`src/rtl/wb_trace_buffer.sv`:
```
// -----------------------------------------------------------------------------
// wb_trace_buffer
//
// Writeback-trace capture unit. Taps the WB stage of the pipelined core and
// records qualifying register writes as {timestamp, pc, rd, data} entries in a
// DEPTH-deep first-word-fall-through FIFO. A capture session is started by
// 'arm' and can wait for a trigger PC, filter by destination register, and run
// either stop-when-full or circular (overwrite oldest).
//
// Ports
//   clk, reset      clock; synchronous active-high reset
//   arm             start session: flush buffer, latch trig_en/trig_pc/circular
//   stop            end session (ARMED/CAPTURE -> DONE)
//   trig_en         sampled at arm: wait for trig_pc before capturing
//   trig_pc         sampled at arm: trigger PC
//   circular        sampled at arm: 1 = overwrite oldest when full
//   reg_mask        bit i enables capture of writes to x_i (bit 0 ignored)
//   wb_rf_enable    WB register write enable
//   wb_rd/wb_data   WB destination register and write data
//   wb_pc           PC of the WB instruction
//   rd_en           pop head entry
//   rd_entry        head entry {ts,pc,rd,data}; all zeros when empty
//   count           entries held
//   empty/full      count==0 / count==DEPTH
//   overflow        sticky: an event was dropped or overwritten this session
//   state           IDLE=0 ARMED=1 CAPTURE=2 DONE=3
//   timestamp       cycles since arm (saturating)
//
// Readout handshake: rd_entry always presents the head entry (FWFT) and is
// valid whenever empty==0. Asserting rd_en in a cycle where empty==0 consumes
// that entry at the clock edge; rd_en while empty is ignored. A pop is legal
// in every state but never happens in a cycle where arm is asserted.
// -----------------------------------------------------------------------------
module wb_trace_buffer #(
    parameter int DATA_W = 32,
    parameter int PC_W   = 32,
    parameter int DEPTH  = 16,
    parameter int TS_W   = 16,
    localparam int AW      = $clog2(DEPTH),
    localparam int CW      = AW + 1,
    localparam int ENTRY_W = TS_W + PC_W + 5 + DATA_W
) (
    input  logic               clk,
    input  logic               reset,
    input  logic               arm,
    input  logic               stop,
    input  logic               trig_en,
    input  logic [PC_W-1:0]    trig_pc,
    input  logic               circular,
    input  logic [31:0]        reg_mask,
    input  logic               wb_rf_enable,
    input  logic [4:0]         wb_rd,
    input  logic [DATA_W-1:0]  wb_data,
    input  logic [PC_W-1:0]    wb_pc,
    input  logic               rd_en,
    output logic [ENTRY_W-1:0] rd_entry,
    output logic [CW-1:0]      count,
    output logic               empty,
    output logic               full,
    output logic               overflow,
    output logic [1:0]         state,
    output logic [TS_W-1:0]    timestamp
);

    typedef enum logic [1:0] {
        S_IDLE    = 2'd0,
        S_ARMED   = 2'd1,
        S_CAPTURE = 2'd2,
        S_DONE    = 2'd3
    } state_t;

    state_t              r_state;
    state_t              w_next_state;
    logic [AW-1:0]       r_head;
    logic [AW-1:0]       r_tail;
    logic [CW-1:0]       r_count;
    logic [CW-1:0]       w_count_next;
    logic                r_overflow;
    logic [TS_W-1:0]     r_ts;
    logic [PC_W-1:0]     r_trig_pc;
    logic                r_circular;
    logic [ENTRY_W-1:0]  r_mem [DEPTH];

    logic w_qev;
    logic w_trig_hit;
    logic w_capture_en;
    logic w_push_req;
    logic w_empty;
    logic w_full;
    logic w_pop;
    logic w_write;
    logic w_drop;
    logic w_overwrite;
    logic w_active;

    assign w_empty  = (r_count == '0);
    assign w_full   = (r_count == CW'(DEPTH));
    assign w_active = (r_state == S_ARMED) || (r_state == S_CAPTURE);

    // x0 is never captured regardless of the mask.
    assign w_qev = wb_rf_enable && (wb_rd != 5'd0) && reg_mask[wb_rd];

    // The trigger write itself is eligible for capture in the trigger cycle.
    assign w_trig_hit   = (r_state == S_ARMED) && wb_rf_enable && (wb_pc == r_trig_pc);
    // arm and stop both suppress capture in their cycle.
    assign w_capture_en = !arm && !stop && ((r_state == S_CAPTURE) || w_trig_hit);
    assign w_push_req   = w_capture_en && w_qev;

    assign w_pop = !arm && rd_en && !w_empty;

    // A simultaneous pop frees a slot, so a push into a full buffer with a pop
    // is an ordinary write and never counts as an overflow.
    assign w_write     = w_push_req && (!w_full || w_pop || r_circular);
    assign w_drop      = w_push_req && w_full && !w_pop && !r_circular;
    assign w_overwrite = w_push_req && w_full && !w_pop && r_circular;

    // Next-state logic
    always_comb begin
        w_next_state = r_state;
        if (arm) begin
            w_next_state = trig_en ? S_ARMED : S_CAPTURE;
        end else if (stop && w_active) begin
            w_next_state = S_DONE;
        end else if (w_drop) begin
            w_next_state = S_DONE;
        end else if (w_trig_hit) begin
            w_next_state = S_CAPTURE;
        end
    end

    // Occupancy: overwrite and push+pop both leave the count unchanged.
    always_comb begin
        w_count_next = r_count;
        if (w_write && !w_pop && !w_overwrite) begin
            w_count_next = r_count + 1'b1;
        end else if (w_pop && !w_write) begin
            w_count_next = r_count - 1'b1;
        end
    end

    always_ff @(posedge clk) begin
        if (reset) begin
            r_state    <= S_IDLE;
            r_head     <= '0;
            r_tail     <= '0;
            r_count    <= '0;
            r_overflow <= 1'b0;
            r_ts       <= '0;
            r_trig_pc  <= '0;
            r_circular <= 1'b0;
        end else begin
            r_state <= w_next_state;
            if (arm) begin
                r_head     <= '0;
                r_tail     <= '0;
                r_count    <= '0;
                r_overflow <= 1'b0;
                r_ts       <= '0;
                r_trig_pc  <= trig_pc;
                r_circular <= circular;
            end else begin
                if (w_write) begin
                    r_tail <= r_tail + 1'b1;
                end
                if (w_pop || w_overwrite) begin
                    r_head <= r_head + 1'b1;
                end
                r_count <= w_count_next;
                if (w_drop || w_overwrite) begin
                    r_overflow <= 1'b1;
                end
                if (w_active && (r_ts != '1)) begin
                    r_ts <= r_ts + 1'b1;
                end
            end
        end
    end

    // Storage needs no reset: rd_entry is gated by empty.
    always_ff @(posedge clk) begin
        if (w_write) begin
            r_mem[r_tail] <= {r_ts, wb_pc, wb_rd, wb_data};
        end
    end

    assign rd_entry  = w_empty ? '0 : r_mem[r_head];
    assign count     = r_count;
    assign empty     = w_empty;
    assign full      = w_full;
    assign overflow  = r_overflow;
    assign state     = r_state;
    assign timestamp = r_ts;

endmodule

```
`config.mk`:
```
export PLATFORM = asap7
export DESIGN_NAME = wb_trace_buffer
export DESIGN_NICKNAME = d
export VERILOG_FILES = /design/src/rtl/wb_trace_buffer.sv
export SDC_FILE = /design/constraint.sdc
export NUM_CORES = 1
export LEC_CHECK = 0
export ABC_AREA = 1
export ABC_CLOCK_PERIOD_IN_PS = 840
export BUFFER_PORTS_ARGS = -buffer_cell BUFx2_ASAP7_75t_R
export CAP_MARGIN = 10
export CORE_ASPECT_RATIO = 1.75
export CORE_UTILIZATION = 55
export CORNER = WC
export DETAILED_ROUTE_END_ITERATION = 6
export PLACE_DENSITY = 0.74
export SLEW_MARGIN = 20
export SYNTH_ARGS = -nofsm -noshare
export SYNTH_HDL_FRONTEND = slang
export SYNTH_SLANG_ARGS = --single-unit
```
`constraint.sdc`:
```
# times in ps, capacitances in fF
create_clock -name clk -period 840 [get_ports clk]
set_clock_uncertainty 5 [all_clocks]
set_input_delay 84 -clock clk [delete_from_list [all_inputs] [get_ports clk]]
set_output_delay 84 -clock clk [all_outputs]
set_load 1 [all_outputs]
```
==> After elaboration in Yosys (flattened, before gate mapping) <==
Memories as Yosys holds them, arrays and structs flattened. A register that Yosys moved wholly into a read port is not among the register bits.
Index checks and enable logic that the tools add are counted.
{ "totals": {"ff_bits": 65, "latchBits": 0, "ramBits": 1360, "mem_bits_ro": 0, "in_bits": 141, "output_inout_bits": 111, "word_cells": 72, "mem_count": 1} }
{ "classes": {"add_sub_neg": 5, "multipliers": 0, "div_mod_pow": 0, "magnitude_cmp": 1, "n_eq_ne": 5, "shift": 0, "n_mux": 14, "bitwise": 0, "reduce_logical": 38} }
{ "memory_table": {"columns": ["memory", "words", "width", "read_ports", "rd_clocked_by_memory_dff", "wr", "line", "rtl"], "rows": [
  ["r_mem", 16, 85, 1, 1, 1, "82", "logic [ENTRY_W-1:0] r_mem [DEPTH];"]
]} }
{ "ops": {"columns": ["op", "n"], "rows": [
  ["85-bit 2-to-1 mux", 1],
  ["32-bit == test", 1],
  ["1-bit logical AND", 19],
  ["16-bit by 1-bit adder with 16-bit output, second input constant", 1],
  ["16-bit inequality test, second input constant", 1],
  ["2-bit 2-to-1 mux", 5],
  ["5-bit 2-to-1 mux", 2],
  ["4-bit by 1-bit adder with 4-bit output, second input constant", 2],
  ["1-bit zero test", 8],
  ["4-bit 2-to-1 mux", 2],
  ["1-bit logical OR", 6],
  ["5-bit by 6-bit < comparator with 1-bit output, second input constant", 1],
  ["5-bit by 1-bit adder with 5-bit output, second input constant", 1],
  ["1-bit binary-select mux with 5-bit select", 1],
  ["5-bit == test, second input constant", 1],
  ["5-bit zero test", 1],
  ["5-bit nonzero test", 1],
  ["5-bit by 1-bit subtractor with 5-bit output, second input constant", 1],
  ["4-bit nonzero test", 1],
  ["1-bit 2-to-1 mux", 3],
  ["2-bit by 1-bit == test with 1-bit output, second input constant", 1],
  ["2-bit == test, second input constant", 1],
  ["2-bit nonzero test", 1],
  ["2-bit OR reduction", 1]
]} }

==> Longest topological paths before layout <==
Gate-level depths: netlist of the first run.
{ "depth": {"ltp_word": 12, "depth_mapped": 18, "ltp_nobuf": 18} }

==> Worst setup path after synthesis of the first run <==
No wires, ideal clock.
{ "synth_timing": {"kind": "input to register", "start": "input port wb_rd[0]", "end": "register r_count[4] (netlist: count[4])", "setup_ps": 30.0, "t_arrival_ps": 662.8, "t_required_ps": 805.0, "path_slack_ps": 142.3, "cell_stages": 18, "path_buffers": 2, "path_cell_list": "BUFx6f -> BUFx6f -> OAI21x1 -> OA21x2 -> OA21x2 -> NOR2x1 -> OAI21x1 -> AND2x2 -> NOR2x2 -> NAND2x2 -> INVx1 -> NAND2x1 -> FAx1 -> OR3x1 -> AND2x2 -> AO21x1 -> AND2x2 -> NOR2x1"} }
{ "synth_via": {"elab_chain_len": 10, "word_cells_on_any_way": 17, "cone_classes": "mux: 3; reduce/logical: 14"} }
{ "synth_lines": {"columns": ["item", "line", "rtl"], "rows": [
  ["start: declaration", "52", "input logic [4:0] wb_rd,"],
  ["1-bit binary-select mux with 5-bit select or 5-bit nonzero test (tied branches)", "101", "assign w_qev = wb_rf_enable && (wb_rd != 5'd0) && reg_mask[wb_rd];"],
  ["1-bit 2-to-1 mux (not written as such) or 1-bit logical AND (tied branches)", "101", null],
  ["1-bit logical AND (*)", "101", null],
  ["1-bit logical AND (*)", "107", "assign w_push_req = w_capture_en && w_qev;"],
  ["1-bit logical AND (3 in a row)", "115", "assign w_overwrite = w_push_req && w_full && !w_pop && r_circular;"],
  ["1-bit zero test", "134", "if (w_write && !w_pop && !w_overwrite) begin"],
  ["1-bit logical AND", "134", null],
  ["5-bit 2-to-1 mux or 2-bit nonzero test (tied branches)", null, null],
  ["end signal: assignment", "168", "r_count <= w_count_next;"],
  ["end: declaration", "76", "logic [CW-1:0] r_count;"]
]} }
Every way passes the cells marked *; elsewhere a longest branch is shown, timed or not. The select of a mux whose other input is x is not followed.
A chain may end at the register's enable or synchronous reset.

==> run metrics, run 1 <==
status=finished, final reports clean; PwrDens=3400 mW/mm^2; Area Growth Syn to Fin=6.14%; most common cell after layout, fill and taps aside=AO21x1; routed wl M4=about 2.1 mm; Fmax=1200 MHz; main combinational cell family by area after synthesis=compound AO/OA/AOI/OAI gates; Async S/R FF share, synth=0%; final setup fails=0; Post-DP HPWL=~13 mm; Mapped Cells=7226; CTS tree=done; drc violations=0; Hold Slack=approximately 18 ps; Post-synth top flop=DFFHQNx1; Critical Path End Type=output port; FF+latch count, synth=1429; synthesized-area fraction occupied by adder cells=0.0220%; CTS clk-pin slew, worst paths=24 ps; Std-Cell Rows=200; Mean Syn Cell Area=0.128 sq um; GRT Util Overall=between 10% and 20%; first-pass iteration count of the detailed router=4; max_slew headroom=around 16%; Worst Path Arrival=742 ps; Max clock buf depth=3; clk sinks=1429; most frequent cells in the layout=3093 x AO21x1, 1425 x DFFHQNx1, 1386 x NOR2x1; Port Buf Inserts=approximately 250; CTS Buf Count=roughly 70; Synth cell types=36; startpoint types=flop; Chip Width=between 30 and 40 microns; H-tree depth=3; syn nets=7368; critical path required time=around 750 ps; I/O pins=between 200 and 300; Setup CP Type=flop to output port; drt total wl=around 21 mm; M2 Wirelength=~7.7 mm; XOR/XNOR share of the synthesized area=0.570%; Antenna Nets Post-Route=0; RD Place Congestion=about 0.57; first-pass GRT wire length=32.1 mm; M3 WL post-DR=between 10 and 15 mm; largest net degree at the start of global routing=94; share of cells above drive strength 1=around 15%; final hold violations=0; die area=roughly 0.0019 sq mm; pins over their slew limit=0; total gr overflow=0; drt wl/cell=approximately 2.7 microns; sequential-to-total area share from yosys stat=~45%; Via Count=between 60000 and 70000; VDD IR max=roughly 2.2 mV; max-cap viol count=0; Nets=approximately 7400; final-layout fill cell count=8434; Die Height=around 56 microns; Least-Margin Pin Slew=about 270 ps; Antenna Diode Count=0; CP Max Fanout=91; RSZ-0062 raised after global routing=false; Iter 0 DRT Violations=1662; DR vias/cell=approximately 8; Placed Area=~930 sq um; Cell Area, Synth=928 sq um; synth warn=1; worst-skew pair later-pin latency=about 140 ps; number of global-route vias before repair=~58000; Final Cell Area=985 sq um; post-synthesis compound-gate area fraction=33.1%; Hold WC Path Type=primary input to flop; Root Buffer=BUFx16f; Simple-Gate Fraction of Synth Area=between 10 and 15%; LEAKAGE=approximately 14000 nW; DR top layer=M5; Period minus WS final=between 800 and 900 ps; Initial Util=a little under three fifths; period utilization=between 90% and 100%; CORE AREA=around 0.0017 sq mm
## cell type report
class,instances,area (sq um),area share [%]
Clock inverter,18,2.46,0.250
Clock buffer,111,40.2,4.08
Multi-Input combinational cell,5012,451,45.7
Inverter,65,3.24,0.329
Sequential cell,1429,417,42.3
Tap cell,501,14.6,1.48
Timing Repair Buffer,633,57.1,5.79
## cells by family after synthesis
kind of cell,count (synthesis)
XOR/XNOR,33
buffers and inverters,785
AO/OA/AOI/OAI,3427
adder cells (fa/ha/maj),1
flip-flops,1429
AND/OR/NAND/NOR,1551
## final timing paths
| path | from | to | slack, ps | cells past startpoint |
|---|---|---|---|---|
| max | flop | rd_entry[81] | 9 | 8 |
| min reg2reg | timestamp[7] | timestamp[7] | 82 | 1 |
| min | trig_pc[12] | r_trig_pc[12] | 18 | 3 |
| max reg2reg | state[0] | r_mem[7][13] | 28 | 17 |
## what timing repair did
action / 4_1_cts / 5_1_grt
endpoints found under the setup margin: 0 / 10
setup buffers: 0 / 3
hold endpoints to repair: 251 / 0
hold buffers: 70 / 0
gates resized for setup: 0 / 0
## critical path, stage by stage (launching register included)
cell      delay, ps
DFFHQNx3        135
BUFx6f           68
BUFx6f           76
AO21x1           62
AO21x1           37
AO21x1           32
AO21x1           44
AOI21x1          32
BUFx2            39
## metrics by stage
stage,power (mW),setup TNS (ps),util (%),setup slack (ps),std cells
CTS,3.36,0,58.7,9.41,7755
detailed placement,1.99,-6.10,55.8,-2.13,7556
global route,3.41,0,58.9,2.46,7769
global placement,1.99,0,55.8,4.32,7556
floorplan,1.95,0,-,142,7226
finish,3.35,0,58.9,8.60,7769
## cell usage after synthesis (2+ instances only)
cell type	instances	share of area [%]
NOR2x1	1386	13
BUFx3	104	0.98
AO21x2	148	1.6
BUFx2	542	4.3
XOR2x2	21	0.36
INVx2	2	0.013
NAND3x1	7	0.12
OR3x1	13	0.12
DFFHQNx1	1429	45
NAND2x1	70	0.66
AOI22x1	3	0.047
INVx5	2	0.022
AND2x2	14	0.13
AND3x1	24	0.23
OAI21x1	21	0.26
BUFx6f	18	0.28
NAND2x2	2	0.031
AND4x1	4	0.044
AO21x1	3093	29
AOI21x1	100	1.3
OA211x2	33	0.41
BUFx4f	55	0.69
XNOR2x2	12	0.21
OR3x2	2	0.022
OA21x2	28	0.31
INVx1	61	0.29
NOR2x2	18	0.28
NOR3x1	6	0.10
## state kept, by name, indices dropped and copies added, names as in the netlist, named ones only
name and flops:
r_mem 1360, state 2, r_trig_pc 32, r_circular 1, overflow 1, r_tail 4
r_head 4, timestamp 16, count 5
## where the power goes
group / internal [mW] / total (mW) / leakage (nW) / switching, mW
clock network: 0.856 / 1.41 / 926 / 0.551
registers: 1.65 / 1.68 / 4730 / 0.0251
logic: 0.147 / 0.269 / 8110 / 0.114
total: 2.65 / 3.35 / 13800 / 0.690
## routing by layer
metal	vias up	track usage (%)
M1	24500	-
M2	35000	31.3
M3	3735	29.6
M4	300	2.12
M5	0	1.77
M6	0	0
M7	-	0
Note: power is estimated with default switching activity, not from simulation.
==> run 2: changes to the inputs <==
Settings changed: CTS_BUF_LIST set to BUFx8_ASAP7_75t_R.
==> run metrics, run 2 (synthesis gave the netlist of run 1 again) <==
status=finished, final reports clean (unchanged); most frequent cells in the layout=3093 x AO21x1, 1425 x DFFHQNx1, 1386 x NOR2x1 (unchanged); final-layout fill cell count=8606 (was 8434); Die Height=56.3 microns (unchanged); Final Core Density=59.2% (was 58.9%); drt total wl=21.8 mm (was 21.3 mm); Hold Slack=12.9 ps (was 18.1 ps); VDD IR max=1.69 mV (was 2.20 mV); DR vias/cell=8.07 (was 8.17); Fmax=1200 MHz (about the same); Tot Pwr=3.16 mW (was 3.35 mW); die area=0.00186 sq mm (unchanged); CTS Buf Count=165 (was 72); Antenna Diode Count=0 (unchanged); Antenna Nets Post-Route=0 (unchanged); max_slew headroom=23.0% (was 16.0%); share of cells above drive strength 1=16.9% (was 14.5%); Via Count=65000 (was 63500); Least-Margin Pin Slew=246 ps (was 269 ps); period utilization=99.5% (was 99.0%); CTS tree=done (unchanged); Area Growth Syn to Fin=6.81% (was 6.14%); Iter 0 DRT Violations=1592 (was 1662); drc violations=0 (unchanged); dpl ws=-2.13 ps (unchanged); RR Startpoint=state[0] (unchanged); max-cap viol count=0 (unchanged); RD Place Congestion=0.572 (unchanged); H-tree depth=4 (was 3); Port Buf Inserts=251 (unchanged); drt wl/cell=2.71 microns (was 2.74 microns); most common cell after layout, fill and taps aside=AO21x1 (unchanged); startpoint types=flop (unchanged); LEAKAGE=13700 nW (was 13800 nW); Hold WC Path Type=primary input to flop (unchanged); largest net degree at the start of global routing=94 (unchanged); final hold violations=0 (unchanged); Worst Path Arrival=747 ps (was 742 ps); Final WS setup=3.98 ps (was 8.60 ps); HP Start=arm (was trig_pc[12]); worst-skew pair later-pin latency=170 ps (was 137 ps); pins over their slew limit=0 (unchanged); placed cells=7556 (unchanged); number of global-route vias before repair=59100 (was 57500); post-route setup TNS=0 ps (unchanged); Placed Area=934 sq um (unchanged); clk sinks=1429 (unchanged); Root Buffer=BUFx8 (was BUFx16f); Max clock buf depth=4 (was 3); final setup fails=0 (unchanged); RSZ-0062 raised after global routing=true (was false); critical path required time=751 ps (about the same); Final Cell Area=991 sq um (was 985 sq um); CTS clk-pin slew, worst paths=24 ps (about the same); Post-DP HPWL=13.4 mm (unchanged); first-pass iteration count of the detailed router=4 (unchanged); first-pass GRT wire length=32.8 mm (was 32.1 mm); I/O pins=252 (unchanged); Reg with most FFs=r_mem (unchanged); Period minus WS final=836 ps (was 831 ps); Std-Cell Rows=200 (unchanged); Post-Layout Cell Count=8053 (was 7769); CP Max Fanout=91 (unchanged); total gr overflow=0 (unchanged); Setup CP Type=flop to output port (unchanged); CORE AREA=0.00167 sq mm (unchanged); Initial Util=55.4% (unchanged); GRT Util Overall=13.7% (was 13.4%); number of flip-flops in the largest register=1360 (unchanged); Chip Width=33.1 microns (unchanged); Nets=7582 (was 7355); Critical Path End Type=output port (unchanged); PwrDens=3190 mW/mm^2 (was 3400 mW/mm^2)
[run 2: area by class of cell]
cell class                      instances  area (sq um)  share of cell area [%]
Timing Repair Buffer                  767          66.7                    6.73
Clock buffer                          204          35.7                    3.60
Inverter                               65          3.25                   0.328
Clock inverter                         75          3.54                   0.357
Sequential cell                      1429           417                    42.1
Tap cell                              501          14.6                    1.47
Multi-Input combinational cell       5012           451                    45.5
[run 2: report_power, final]
group | total, mW | switching, mW | internal, mW
clock network | 1.20 | 0.548 | 0.655
logic | 0.279 | 0.117 | 0.154
registers | 1.68 | 0.0252 | 1.65
total | 3.16 | 0.690 | 2.46
[run 2: worst paths after layout]
check / slack, ps / endpoint / cells past startpoint
min reg2reg: 82 / timestamp[7] / 1
min: 13 / timestamp[7] / 4
max reg2reg: 34 / r_mem[9][16] / 16
max: 4 / rd_entry[5] / 8
[run 2: repair_timing]
action	4_1_cts	5_1_grt
hold buffers	207	0
hold endpoints to repair	730	0
endpoints found under the setup margin	6	34
resized for setup	3	10
setup buffers	0	3
gates cloned	0	0
[run 2: metal layers]
metal,GRT usage (%),vias to the layer above,routed length (microns)
M4,2.32,436,2250
M7,0,-,0
M5,2.32,2,498
M3,30.2,3963,11300
M2,31.5,35600,7740
M6,0,0,2
M1,-,25000,-
[run 2: worst max-delay path, stage by stage (launching register included)]
cell,delay [ps]
DFFHQNx3,136
BUFx10,68
BUFx12f,54
AO21x1,59
AO21x1,34
AO21x1,38
AO21x1,39
AOI21x1,29
BUFx2,40
==> run 3: changes to the inputs <==
Settings changed: BUFFER_PORTS_ARGS -buffer_cell BUFx2_ASAP7_75t_R to not set, DONT_BUFFER_PORTS set to 1, GPL_TIMING_DRIVEN set to 0, PLACE_DENSITY 0.74 to 0.73.
==> run metrics, run 3 (synthesis gave the netlist of run 1 again) <==
Post-Layout Cell Count=8398 (was 8053); RD Place Congestion=0.630 (was 0.572); number of global-route vias before repair=63300 (was 59100); I/O pins=252 (unchanged); LEAKAGE=14000 nW (was 13700 nW); max-cap viol count=0 (unchanged); most frequent cells in the layout=3093 x AO21x1, 1429 x DFFHQNx1, 1385 x NOR2x1 (was 3093 x AO21x1, 1425 x DFFHQNx1, 1386 x NOR2x1); drc violations=0 (unchanged); post-route setup TNS=0 ps (unchanged); most common cell after layout, fill and taps aside=AO21x1 (unchanged); Sequential Area=417 sq um (about the same); die area=0.00186 sq mm (unchanged); Nets=7934 (was 7582); Via Count=70900 (was 65000); CTS Buf Count=166 (was 165); Die Height=56.3 microns (unchanged); critical path required time=751 ps (about the same); GRT Util Overall=18.3% (was 13.7%); placed cells=7727 (was 7556); worst-skew pair later-pin latency=177 ps (was 170 ps); Fmax=1210 MHz (was 1200 MHz); H-tree depth=4 (unchanged); Worst Path Arrival=736 ps (was 747 ps); Worst R2R Setup Slack=21 ps (was 34 ps); Initial Util=55.4% (unchanged); Post-DP HPWL=20.5 mm (was 13.4 mm); startpoint types=flop (unchanged); status=finished, final reports clean (unchanged); first-pass iteration count of the detailed router=4 (unchanged); Port Buf Inserts=0 (was 251); Antenna Diode Count=0 (unchanged); final hold violations=0 (unchanged); Critical Path End Type=output port (unchanged); period utilization=98.2% (was 99.5%); Area Growth Syn to Fin=8.94% (was 6.81%); DR vias/cell=8.44 (was 8.07); drt total wl=29.3 mm (was 21.8 mm); Setup CP Type=flop to output port (unchanged); area of the multi-input gates=451 sq um (about the same); CTS clk-pin slew, worst paths=24 ps (about the same); Chip Width=33.1 microns (unchanged); number of flip-flops in the largest register=1360 (unchanged); CP Max Fanout=10 (was 91); largest net degree at the start of global routing=13 (was 94); max_slew headroom=46.7% (was 23.0%); drt wl/cell=3.49 microns (was 2.71 microns); Std-Cell Rows=200 (unchanged); pins over their slew limit=0 (unchanged); Period minus WS final=825 ps (was 836 ps); VDD IR max=1.44 mV (was 1.69 mV); Least-Margin Pin Slew=171 ps (was 246 ps); first-pass GRT wire length=40.4 mm (was 32.8 mm); final setup fails=0 (unchanged); CTS tree=done (unchanged); Antenna Nets Post-Route=0 (unchanged); Root Buffer=BUFx8 (unchanged); total gr overflow=0 (unchanged); Reg with most FFs=r_mem (unchanged); share of cells above drive strength 1=20.5% (was 16.9%); Iter 0 DRT Violations=1260 (was 1592); PwrDens=3140 mW/mm^2 (was 3190 mW/mm^2); clk sinks=1429 (unchanged); CORE AREA=0.00167 sq mm (unchanged); Hold WC Path Type=primary input to flop (unchanged); final-layout fill cell count=8961 (was 8606); Max clock buf depth=4 (unchanged)
==> run 3: changes by cell type in the layout (fill, tap and decap cells not counted), sizes merged <==
cell  delta
BUF    +346
INV      -1
==> run 3: area by class of cell <==
type / instances / share of cell area [%]
multi-input combinational: 5012 / 44.6
sequential: 1429 / 41.2
buffer: 720 / 5.75
clock buffer: 199 / 3.44
timing repair buffer: 398 / 2.92
tap: 501 / 1.44
clock inverter: 74 / 0.350
inverter: 65 / 0.301
==> run 3: worst paths after layout <==
kind	startpoint	end	depth (start not counted)
setup / recovery	flop	rd_entry[1]	7
hold reg to reg	timestamp[6]	timestamp[6]	2
setup reg to reg	state[0]	r_mem[14][26]	15
hold / removal	wb_data[24]	r_mem[14][24]	4
==> run 3: per-layer routing <==
metal | GRT usage (%) | wire length [microns] | up-vias
M1 | - | - | 25700
M2 | 33.9 | 8400 | 39100
M3 | 42.6 | 15900 | 5271
M4 | 4.83 | 3290 | 855
M5 | 6.82 | 1740 | 30
M6 | 0.0234 | 28 | 4
M7 | 0.0948 | 0 | -
==> run 3: repair_timing <==
action | CTS | global route
endpoints found under the hold margin | 1109 | 0
setup buffers | 15 | 10
hold buffers | 373 | 0
setup endpoints to repair | 900 | 298
gates resized for setup | 17 | 8
==> run 3: worst max-delay path, cell delays in order, from the launching register on <==
cell,delay [ps]
DFFHQNx1,100
BUFx2,95
BUFx2,119
BUFx2,88
AO21x1,40
AO21x1,28
AO21x1,45
AOI21x1,34
==> run 3: report_power, final <==
| part | total [mW] | internal, mW | switching (mW) |
|---|---|---|---|
| clock network | 1.20 | 0.640 | 0.561 |
| registers | 1.68 | 1.65 | 0.0275 |
| logic | 0.295 | 0.156 | 0.131 |
==> run 3: metrics by stage <==
step	hold WS, ps	util, %	instance area (sq um)	power (mW)	setup WS [ps]
2_1_floorplan	70.3	-	928	1.95	142
3_3_place_gp	80.9	56.3	943	1.99	-29.3
3_5_place_dp	81.4	56.3	943	1.99	-33.8
4_1_cts	0.341	60.3	1010	3.16	2.21
5_1_grt	0.682	60.4	1010	3.23	-0.253
6_report	13.2	60.4	1010	3.18	14.8
